## config.mk

```make
export PLATFORM = ihp-sg13g2
export DESIGN_NAME = ld_to_affine
export DESIGN_NICKNAME = d
export VERILOG_FILES = /design/src/rtl/ld_to_affine.sv
export SDC_FILE = /design/constraint.sdc
export NUM_CORES = 1
export LEC_CHECK = 0
export ABC_AREA = 1
export BUFFER_PORTS_ARGS = -buffer_cell sg13g2_buf_2
export CORE_ASPECT_RATIO = 1.2
export CORE_UTILIZATION = 40
export DETAILED_ROUTE_END_ITERATION = 10
export GPL_ROUTABILITY_DRIVEN = 0
export SLEW_MARGIN = 20
export SYNTH_ARGS = -nofsm -noshare
export SYNTH_HDL_FRONTEND = slang
export SYNTH_SLANG_ARGS = --single-unit
```

## constraint.sdc

```tcl
create_clock -name clk -period 1.7 [get_ports clk]
set_input_delay 0.34 -clock clk [delete_from_list [all_inputs] [get_ports clk]]
set_output_delay 0.34 -clock clk [all_outputs]
set_load 0.01 [all_outputs]
```

## src/rtl/ld_to_affine.sv

```systemverilog
// López–Dahab (X, Y, Z) to affine (X/Z, Y/Z^2) converter over GF(2^4), x^4+x+1.
// One shared multiplier and one squarer; Z^-1 = Z^14 by a fixed square-and-multiply schedule.
module ld_to_affine (
  input  logic       clk,
  input  logic       rst_n,
  input  logic       in_valid,
  output logic       in_ready,
  input  logic [3:0] X_in,
  input  logic [3:0] Y_in,
  input  logic [3:0] Z_in,
  output logic       out_valid,
  input  logic       out_ready,
  output logic [3:0] x_out,
  output logic [3:0] y_out,
  output logic       out_inf
);

  typedef enum logic [2:0] {IDLE, INV1, INV2, INV3, MULX, MULY, DONE} state_t;

  state_t     state, next_state;
  logic [3:0] xr, yr, zr, t, acc;
  logic [3:0] sqr_in, mul_a, mul_b, sq, prod;

  // Shift-and-add carry-less product, reducing by x^4 = x + 1 as each bit shifts out.
  function automatic logic [3:0] gf_mul(input logic [3:0] a, input logic [3:0] b);
    logic [3:0] p;
    logic [3:0] sh;
    // NOTE: combinational temporaries use blocking '=' so each loop pass sees the previous pass's value.
    p  = '0;
    sh = a;
    for (int i = 0; i < 4; i++) begin
      if (b[i]) p = p ^ sh;
      sh = {sh[2:0], 1'b0} ^ (sh[3] ? 4'h3 : 4'h0);
    end
    return p;
  endfunction

  // Squaring is linear in GF(2^m): a^2 = a3*x^6 + a2*x^4 + a1*x^2 + a0, then reduced.
  function automatic logic [3:0] gf_sqr(input logic [3:0] a);
    return {a[3], a[3] ^ a[1], a[2], a[2] ^ a[0]};
  endfunction

  assign sq   = gf_sqr(sqr_in);
  assign prod = gf_mul(mul_a, mul_b);

  assign in_ready  = (state == IDLE);
  assign out_valid = (state == DONE);

  always_ff @(posedge clk or negedge rst_n) begin
    // NOTE: sequential state uses non-blocking '<=' so every register samples pre-edge values.
    if (!rst_n) state <= IDLE;
    else        state <= next_state;
  end

  always_comb begin
    // NOTE: every signal gets a default first, so no path through the case can infer a latch.
    next_state = state;
    sqr_in     = zr;
    mul_a      = acc;
    mul_b      = sq;
    unique case (state)
      IDLE: if (in_valid) next_state = INV1;
      INV1: next_state = INV2;
      INV2: begin
        sqr_in     = t;
        next_state = INV3;
      end
      INV3: begin
        sqr_in     = t;
        next_state = MULX;
      end
      MULX: begin
        mul_a      = xr;
        mul_b      = acc;
        next_state = MULY;
      end
      MULY: begin
        // acc holds Z^-1 here, so squaring it yields Z^-2 for the y product.
        sqr_in     = acc;
        mul_a      = yr;
        next_state = DONE;
      end
      DONE: if (out_ready) next_state = IDLE;
      default: next_state = IDLE;
    endcase
  end

  always_ff @(posedge clk or negedge rst_n) begin
    if (!rst_n) begin
      xr      <= '0;
      yr      <= '0;
      zr      <= '0;
      t       <= '0;
      acc     <= '0;
      x_out   <= '0;
      y_out   <= '0;
      out_inf <= 1'b0;
    end else begin
      unique case (state)
        IDLE: if (in_valid) begin
          xr <= X_in;
          yr <= Y_in;
          zr <= Z_in;
        end
        INV1: begin
          t   <= sq;
          acc <= sq;
        end
        INV2, INV3: begin
          t   <= sq;
          acc <= prod;
        end
        MULX: x_out <= prod;
        MULY: begin
          y_out   <= prod;
          out_inf <= (zr == 4'h0);
        end
        default: ;
      endcase
    end
  end

endmodule

```

Word-level counts from Yosys, hierarchy flattened

Index checks and enable logic that the tools add are counted.

Memories kept: 0
Bits in writable memories: 0
Flip-flop bits (word level): 32
Latch bits: 0
ROM bits: 0
Word-level logic and storage cells: 46
Input port bits: 16

Shift-type cells: 0
$lt $le $gt $ge: 0
Muxes and demuxes: 14
Reductions and logical operators: 7
$mul: 0
Equality and inequality tests: 8
Bitwise operators: 8
Divide/modulo/power cells: 0
$add $sub $neg: 0

Operator list:

| kind                                                   | number |
|---|---|
| case mux 4 bit (2 select lines)                        | 3 |
| case mux 3 bit (7 select lines)                        | 1 |
| 2-to-1 mux 4 bit                                       | 5 |
| bitwise XOR 4 x 2 -> 4 bit                             | 3 |
| bitwise XOR 4 bit                                      | 3 |
| equality test 3 bit (second input constant)            | 3 |
| equality test 3 x 2 -> 1 bit (second input constant)   | 2 |
| 2-to-1 mux 2 bit                                       | 3 |
| 2-to-1 mux 3 bit                                       | 2 |
| logical NOT 4 bit                                      | 1 |
| AND reduction 2 bit                                    | 2 |
| equality test 3 x 1 -> 1 bit (second input constant)   | 1 |
| logical NOT 3 bit                                      | 1 |
| OR reduction 3 bit                                     | 1 |
| inequality test 2 x 1 -> 1 bit (second input constant) | 1 |
| inequality test 2 bit (second input constant)          | 1 |
| nonzero test 2 bit                                     | 1 |
| OR reduction 2 bit                                     | 1 |
| bitwise XOR 1 bit                                      | 2 |

Logic depth before layout (Yosys ltp)

Gate-level depths: netlist (run 1).

Word-level depth: 13
Mapped depth: 18

Least setup slack after synthesis (run 1)

Ideal clock, no wire load.

Kind: register to register
From: register state[0]
To: register x_out[1]
Clock period less this slack: 1.460 ns
Buffers on the path: 2
Library setup time: 0.124 ns
Data required time: 1.576 ns
Path slack: 0.240 ns
Data arrival time: 1.336 ns
Stages on the path, launching flop included: 14
Cells stage by stage: dfrbpq_1 nand3_1 inv_4 buf_8 nand2_1 nand3b_1 buf_4 xnor2_1 nor2_1 nand3_1 nand2_1 nand2_1 and2_1 a21oi_1

Cells in the longest elaborated chain, start to end: 12

RTL lines:

| item                            | line | source |
|---|---|---|
| from (decl)                     | 20   | `state_t state, next_state;` |
| from (signal assigned)          | 52   | `else state <= next_state;` |
| equality test 3 x 2 -> 1 bit    | 61   | `unique case (state)` |
| OR reduction 2 bit (no line)    | --   |  |
| case mux 4 bit (2 select lines) | 61   |  |
| bitwise XOR 1 bit               | 40   | `return {a[3], a[3] ^ a[1], a[2], a[2] ^ a[0]};` |
| 2-to-1 mux 4 bit                | 61   |  |
| 2-to-1 mux 4 bit                | 32   | `if (b[i]) p = p ^ sh;` |
| bitwise XOR 4 bit               | 32   |  |
| 2-to-1 mux 4 bit                | 32   |  |
| bitwise XOR 4 bit               | 32   |  |
| 2-to-1 mux 4 bit                | 32   |  |
| bitwise XOR 4 bit               | 32   |  |
| 2-to-1 mux 4 bit                | 32   |  |
| to (signal assigned)            | 113  | `MULX: x_out <= prod;` |
| to (decl)                       | 13   | `output logic [3:0] x_out,` |

Parallel ways exist; a longest one is shown, timed or not.
A chain may end at the register's enable or synchronous reset.

Final worst setup path (run 1)

From: register state[1]
To: register acc[3]

Cells in the longest elaborated chain, start to end: 13

RTL lines:

| item                            | line   | source |
|---|---|---|
| equality test 3 x 2 -> 1 bit    | 61, 99 |  |
| OR reduction 2 bit (no line)    | --     |  |
| case mux 4 bit (2 select lines) | 61     |  |
| bitwise XOR 1 bit               | 40     |  |
| 2-to-1 mux 4 bit                | 61     |  |
| 2-to-1 mux 4 bit                | 32     |  |
| bitwise XOR 4 bit               | 32     |  |
| 2-to-1 mux 4 bit                | 32     |  |
| bitwise XOR 4 bit               | 32     |  |
| 2-to-1 mux 4 bit                | 32     |  |
| bitwise XOR 4 bit               | 32     |  |
| 2-to-1 mux 4 bit                | 32     |  |
| case mux 4 bit (2 select lines) | 99     | `unique case (state)` |
| to (signal assigned)            | 107    | `acc <= sq;` |
| to (signal assigned)            | 111    | `acc <= prod;` |
| to (decl)                       | 21     | `logic [3:0] xr, yr, zr, t, acc;` |

Parallel ways exist; a longest one is shown, timed or not.

==> results.cfg, run 1 <==
[global_route]
grt_overflow = 0
grt_pass1_vias = 1743
grt_pass1_wl_um = 10600
track_usage = 0.0561
grt_max_degree = 9
antenna_found_initial = 0

[clock_network]
clock_path_buffers = 2
cts_root_buffer = buf_4
clk_latency_ps = 230
cts.sinks = 32
cts_tree = built
cts_buffers = 9
htree_levels = 3
cts-hold-fix-buffers = 0
clk_pin_slew_ps = 40

[sta]
min_period_ps = 1640
fmax_mhz = 609
slew_headroom = 0.893
timing.final.crit_share = 0.966
grt_setup_unrepaired = yes
drv_fanout = 0
worstMarginPinSlew_ps = 268
setup-tns-final_ps = 0
hold_violations = 0
finalSetupViolations = 0
finClkSkew_ps = 5.74
report.final.slew_viol_count = 0
finalWorstSetupSlack_ps = 57.1

[yosys]
yosys_warnings = 1
syn_nets = 285
ys_seq_area_frac = 0.424
ys_ff_latch = 32
synth_area_um2 = 3690
syn_avg_cell_area_um2 = 13.7
synth_cells = 269
synth.distinct_cells = 26

[layout]
area_delta_synth_final_pct = 15.4
final_common_cell = nand2_1
insertedDiodeCount = 0
post_route_cells_drive_above_1_share = 0.267
nets = 340
final_cell_mix = nand2_1 (68), nand3_1 (32), buf_2 (30)

[worst_setup_path]
cp.arrival_ps = 1750
critical_path_class = flop to flop
cp_max_fo = 8
crit_path_frequent_cell = nand3_1
worstSetupStartpointType = flop
critical_path.slowest_cell = dfrbpq_2
cp_top_family = simple AND/OR/NAND/NOR gates
critPathBufInv = 3
crit_path_max_incr_delay_ps = 210
crit_chain = inv_4 -> nand3_1 -> buf_2 -> nand3_1 -> nand3_1 -> nand2_1 -> nand3_1 -> nand2_2 -> buf_1 -> nand3_1 -> nand2_1 -> nand2_1 -> nand2_2 -> nand2_2 -> a21oi_2
crit_required_ps = 1800
endpoint_kind = flop

[die]
tap_cells = 0
initial_utilization = 0.414
die_x_um = 123
die_area_um2 = 17200
coreArea_um2 = 8920
std_cell_rows = 27
die_h_um = 140
pin_count = 27

[detailed_routing]
drc_errors = 0
ant_nets = 0
vias = 1823
avgViaCountPerCell = 5.66
drt-pass1-iter-count = 4
drt_iter0_markers = 81
wl_um = 6880
drt-wirelength-per-cell_um = 21.4

[place]
port-buffer-count = 26
dp_hpwl_um = 5390
pre_cts_ws_ps = 27.1

[run]
max_cap_violations = 0

[worst_hold_path]
hp-class = primary input to flop

[outcome]
outcome = finished clean
## layer usage
layer | wire length (um) | track usage | up-vias
Metal1 | - | - | 999
Metal2 | 4000 | 0.160 | 787
Metal3 | 2490 | 0.0747 | 37
Metal4 | 387 | 0.00221 | 0
Metal5 | 0 | 0 | -
## kinds of logic after synthesis
| family | Yosys count | synth area share |
|---|---|---|
| AND/OR/NAND/NOR | 165 | 0.361 |
| buffers and inverters | 30 | 0.0678 |
| flip-flops | 32 | 0.424 |
| multiplexers | 13 | 0.0639 |
| XOR/XNOR | 8 | 0.0314 |
| AO/OA/AOI/OAI | 21 | 0.0521 |
## tightest hold or removal path, stage by stage
cell     delay [ps]
buf_2            60
inv_1            30
a21oi_1          50
## path summary, 6_finish.rpt
check / from / slack (ps) / depth (start not counted) / end
max reg2reg: state[1] / 60 / 15 / acc[3]
min reg2reg: t[3] / 300 / 2 / t[3]
max in group asynchronous: rst_n / 1050 / 2 / y_out[2]
min in group asynchronous: rst_n / 340 / 1 / state[2]
max: state[1] / 60 / 15 / acc[3]
min: in_valid / 290 / 3 / state[0]
## cell usage after synthesis
library cell / instances / area [um^2]
buf_1: 2 / 14.5
inv_2: 3 / 21.8
and2_1: 3 / 27.2
xnor2_1: 7 / 102
inv_1: 18 / 98.0
a22oi_1: 1 / 10.8
nor2b_2: 3 / 38.1
inv_4: 2 / 21.8
buf_2: 1 / 9.07
o21ai_1: 1 / 9.07
xor2_1: 1 / 14.5
nand2b_1: 8 / 72.6
buf_4: 1 / 14.5
nor2_1: 26 / 189
mux2_1: 13 / 236
dfrbpq_1: 32 / 1570
nor4_1: 1 / 10.9
nor3_1: 1 / 9.07
nand2_1: 82 / 595
nand2_2: 5 / 54.4
nand3b_1: 1 / 12.7
a21oi_1: 19 / 172
buf_8: 3 / 70.8
nand3_1: 32 / 290
nor2_2: 1 / 10.9
nand4_1: 2 / 21.8
## timing repair
| item | 4_1_cts | 5_1_grt |
|---|---|---|
| setup buffers | 0 | 7 |
| resized for setup | 0 | 33 |
| setup endpoints to repair | 0 | 12 |
## flip-flops by register name (all words and copies together), names as in the netlist
signal / count
acc: 4
out_inf: 1
state: 3
t: 4
x_out: 4
xr: 4
y_out: 4
yr: 4
zr: 4
## area by class of cell
class | count | area [um^2]
Fill cell | 546 | 4650
Multi-Input combinational cell | 207 | 1980
Sequential cell | 32 | 1570
Timing Repair Buffer | 51 | 432
Inverter | 23 | 145
Clock buffer | 9 | 131
## per-stage QoR
stage / instances / cell area [um^2] / hold WS [ps] / util
2_1_floorplan: 269 / 3690 / 275 / -
3_3_place_gp: 306 / 3960 / 285 / 0.444
3_5_place_dp: 306 / 3960 / 292 / 0.444
4_1_cts: 315 / 4090 / 280 / 0.458
5_1_grt: 322 / 4260 / 272 / 0.478
6_report: 322 / 4260 / 293 / 0.478
Power of run 1 is left out: the tool's default activity adds up to more than one toggle a clock period on the data nets, which glitch-free logic cannot reach.
==> run 2: changes to the inputs <==
--- a/config.mk
+++ b/config.mk
@@ -6,7 +6,7 @@
 export NUM_CORES = 1
 export LEC_CHECK = 0
 export ABC_AREA = 1
-export BUFFER_PORTS_ARGS = -buffer_cell sg13g2_buf_2
+export BUFFER_PORTS_ARGS = -buffer_cell sg13g2_buf_4
 export CORE_ASPECT_RATIO = 1.2
 export CORE_UTILIZATION = 40
 export DETAILED_ROUTE_END_ITERATION = 10
==> results.cfg, run 2 (synthesis gave the netlist of run 1 again) <==
[layout]
final_cell_mix = nand2_1 (81), buf_4 (36), nand3_1 (32)
area_delta_synth_final_pct = 17.8
insertedDiodeCount = 0
final_common_cell = nand2_1
nets = 345
post_route_cells_drive_above_1_share = 0.196
fin_cells = 327

[sta]
min_period_ps = 1600
drv_fanout = 0
worstMarginPinSlew_ps = 247
fmax_mhz = 624
grt_setup_unrepaired = yes
finalSetupViolations = 0
timing.final.crit_share = 0.942
finClkSkew_ps = 2.78
report.final.slew_viol_count = 0
hold_violations = 0
finalWorstSetupSlack_ps = 97.9
slew_headroom = 0.902

[worst_setup_path]
critical_path_class = flop to flop
endpoint_kind = flop
cp_max_fo = 5
reg2reg_depth = 16
worstSetupStartpointType = flop
cp.arrival_ps = 1700
crit_required_ps = 1790

[clock_network]
htree_levels = 3
clock_path_buffers = 2
clk_latency_ps = 220
clk_pin_slew_ps = 40
cts_tree = built
cts_root_buffer = buf_4
cts.sinks = 32
cts_buffers = 9

[place]
pre_cts_ws_ps = -3.16
dp.cells = 308
port-buffer-count = 26
dp_hpwl_um = 5360

[worst_hold_path]
hp-class = primary input to flop
min_path_cells = 3

[outcome]
outcome = finished clean

[die]
initial_utilization = 0.414
std_cell_rows = 27
die_h_um = 140
tap_cells = 0
coreArea_um2 = 8920
die_x_um = 123
pin_count = 27
die_area_um2 = 17200

[detailed_routing]
wl_um = 6660
drt-pass1-iter-count = 4
drt-wirelength-per-cell_um = 20.4
avgViaCountPerCell = 5.69
ant_nets = 0
drc_errors = 0
drt_iter0_markers = 136
vias = 1862

[global_route]
track_usage = 0.0562
grt_pass1_vias = 1771
grt_max_degree = 9
grt_pass1_wl_um = 10700
grt_overflow = 0
antenna_found_initial = 0

[run]
max_cap_violations = 0
run 2: cell count changes in the layout (fill, tap and decap cells not counted), sizes merged:
cell	change
buf	+5
run 2: layout make-up:
type / instances / area [um^2]
Sequential cell: 32 / 1570
Multi-Input combinational cell: 207 / 1890
Fill cell: 547 / 4560
Inverter: 23 / 143
Clock buffer: 9 / 131
Timing Repair Buffer: 56 / 613
run 2: per-layer routing:
layer,vias to the layer above,part of all wire,routed length (um),global-route usage
Metal2,803,0.57,3780,0.162
Metal5,-,0,0,0
Metal1,1009,-,-,-
Metal4,0,0.052,349,0
Metal3,50,0.38,2530,0.0753
run 2: final timing paths:
path	to	start	slack [ps]
setup / recovery	x_out[2]	state[1]	100
hold reg to reg	t[3]	t[3]	300
setup reg to reg	x_out[2]	state[1]	100
max in group asynchronous	acc[0]	rst_n	1070
min in group asynchronous	out_inf	rst_n	320
hold / removal	state[0]	in_valid	290
run 2: critical path, cell delays in order (launching register included):
cell      delay, ps
dfrbpq_2        210
inv_4            40
nor2_2          110
buf_1           130
nand2_1         120
nand3_1          90
buf_1            90
nor2_1           40
nor2b_2          80
buf_2           100
nand2_2          70
inv_2            40
nand3_1          80
nand2_1          60
nand2_2          50
and2_1          100
a21oi_1          70
run 2: metrics by stage:
step                instance area (um^2)  hold slack [ps]  setup TNS (ps)   util
floorplan                           3690              275               0      -
global placement                    4110              294               0  0.461
detailed placement                  4110              291           -3.86  0.461
CTS                                 4250              279               0  0.476
global route                        4350              277            -147  0.488
finish                              4350              291               0  0.488
run 2: timing repair:
action,4_1_cts,5_1_grt
endpoints found under the setup margin,2,12
hold buffers,0,0
pin swaps,0,6
resized for setup,1,9
setup buffers,0,10
Power of run 2 is left out for the same reason.
==> run 3: changes to the inputs <==
--- a/config.mk
+++ b/config.mk
@@ -11,6 +11,7 @@
 export CORE_UTILIZATION = 40
 export DETAILED_ROUTE_END_ITERATION = 10
 export GPL_ROUTABILITY_DRIVEN = 0
+export PLACE_DENSITY = 0.58
 export SLEW_MARGIN = 20
 export SYNTH_ARGS = -nofsm -noshare
 export SYNTH_HDL_FRONTEND = slang
==> results.cfg, run 3 (synthesis gave the netlist of run 1 again) <==
[outcome]
outcome = finished clean

[run]
max_cap_violations = 0

[worst_setup_path]
cp.arrival_ps = 1660
critical_path.slowest_cell = dfrbpq_1
cp_max_fo = 4
crit_chain = buf_1 -> inv_1 -> nor2_2 -> nand3_1 -> nand2_1 -> nor2b_2 -> nand2_1 -> nand3_1 -> nand2_2 -> nand2_1 -> xnor2_1 -> nand2_1 -> nand3_1 -> nand2_1 -> nand2_1
crit_required_ps = 1800
endpoint_kind = flop
crit_path_frequent_cell = nand2_1
crit_path_max_incr_delay_ps = 220
critical_path_class = flop to flop
worstSetupStartpointType = flop

[global_route]
metal2_usage = 0.151
grtUsagemetal3 = 0.0889
grt_overflow = 0
grt_max_degree = 9
gr-max-usage-layer = Metal2
grt_pass1_wl_um = 10900
grt_pass1_vias = 1797
track_usage = 0.0578
antenna_found_initial = 0
grt_use_metal4 = 0

[sta]
hold_violations = 0
timing.final.crit_share = 0.915
finalSetupViolations = 0
slew_headroom = 0.899
fmax_mhz = 643
drv_fanout = 0
worstMarginPinSlew_ps = 253
min_period_ps = 1560
finClkSkew_ps = 7.68
report.final.slew_viol_count = 0

[die]
initial_utilization = 0.414
std_cell_rows = 27
coreArea_um2 = 8920
die_x_um = 123
pin_count = 27
die_area_um2 = 17200
die_h_um = 140
tap_cells = 0

[layout]
fin_area_um2 = 4400
final_cell_mix = nand2_1 (77), buf_4 (36), nand3_1 (32)
n_fill_cell = 544
final_common_cell = nand2_1
nets = 347
insertedDiodeCount = 0
area_delta_synth_final_pct = 19.0
post_route_cells_drive_above_1_share = 0.201

[detailed_routing]
wl_um = 6780
ant_nets = 0
drt_iter0_markers = 91
routed-wl-metal4_um = 88
avgViaCountPerCell = 5.55
drt-wirelength-per-cell_um = 20.6
dr_wl_metal3_um = 2910
drt-pass1-iter-count = 4
vias = 1826
drt-metal2-wl_um = 3770
drc_errors = 0

[place]
dp_hpwl_um = 5400
dpl_cell_area_um2 = 4120
port-buffer-count = 26

[clock_network]
cts-hold-fix-buffers = 0
htree_levels = 3
cts.sinks = 32
clock_path_buffers = 2
clk_pin_slew_ps = 40
clk_latency_ps = 220
cts_buffers = 9
cts_tree = built
cts_root_buffer = buf_4

[worst_hold_path]
hp-class = primary input to flop
## run 3: cell types whose count changed in the layout (fill, tap and decap cells not counted)
cell / change
buf_1: +3
buf_2: -2
buf_8: +1
dfrbpq_1: +1
dfrbpq_2: -1
inv_2: -1
inv_4: +1
nand2_1: -4
nand2_2: +4
## run 3: area by class of cell
type                            count  area, um^2  share of cell area
Clock buffer                        9         131              0.0297
Inverter                           23         147              0.0334
Multi-Input combinational cell    207        1910               0.434
Sequential cell                    32        1570               0.357
Timing Repair Buffer               58         640               0.146
## run 3: stage by stage
step                 util  worst slack (ps)  setup TNS (ps)  instances  hold slack, ps
global placement    0.462              86.5               0        309             290
CTS                 0.476              82.7               0        318             275
floorplan               -               240               0        269             275
finish              0.493               144               0        329             290
global route        0.493             -15.2           -41.1        329             273
detailed placement  0.462              93.7               0        309             295
## run 3: worst paths after layout
| path | startpoint | end | slack [ps] | cells past startpoint |
|---|---|---|---|---|
| worst max-delay path | state[2] | acc[1] | 140 | 15 |
| worst min-delay path | in_valid | state[0] | 290 | 3 |
| worst max register to register | state[2] | acc[1] | 140 | 15 |
| worst min register to register | t[3] | t[3] | 300 | 2 |
| max in group asynchronous | rst_n | x_out[0] | 1090 | 2 |
| min in group asynchronous | rst_n | yr[1] | 330 | 1 |
## run 3: timing repair
item                                    4_1_cts  5_1_grt
setup buffers                                 0       11
endpoints found under the setup margin        0       12
gates resized for setup                       0       15
hold endpoints to repair                      0        0
## run 3: worst max-delay path, delay by kind of cell, from the launching register on
family                 cells  cell delay [ps]
buffers and inverters      2              170
XOR/XNOR                   1              110
flip-flops                 1              220
AND/OR/NAND/NOR           12              920
## run 3: per-layer routing
| metal | vias to the layer above | part of all wire |
|---|---|---|
| Metal5 | - | 0 |
| Metal4 | 0 | 0.013 |
| Metal3 | 23 | 0.43 |
| Metal2 | 790 | 0.56 |
| Metal1 | 1013 | - |
Power of run 3 is left out for the same reason.
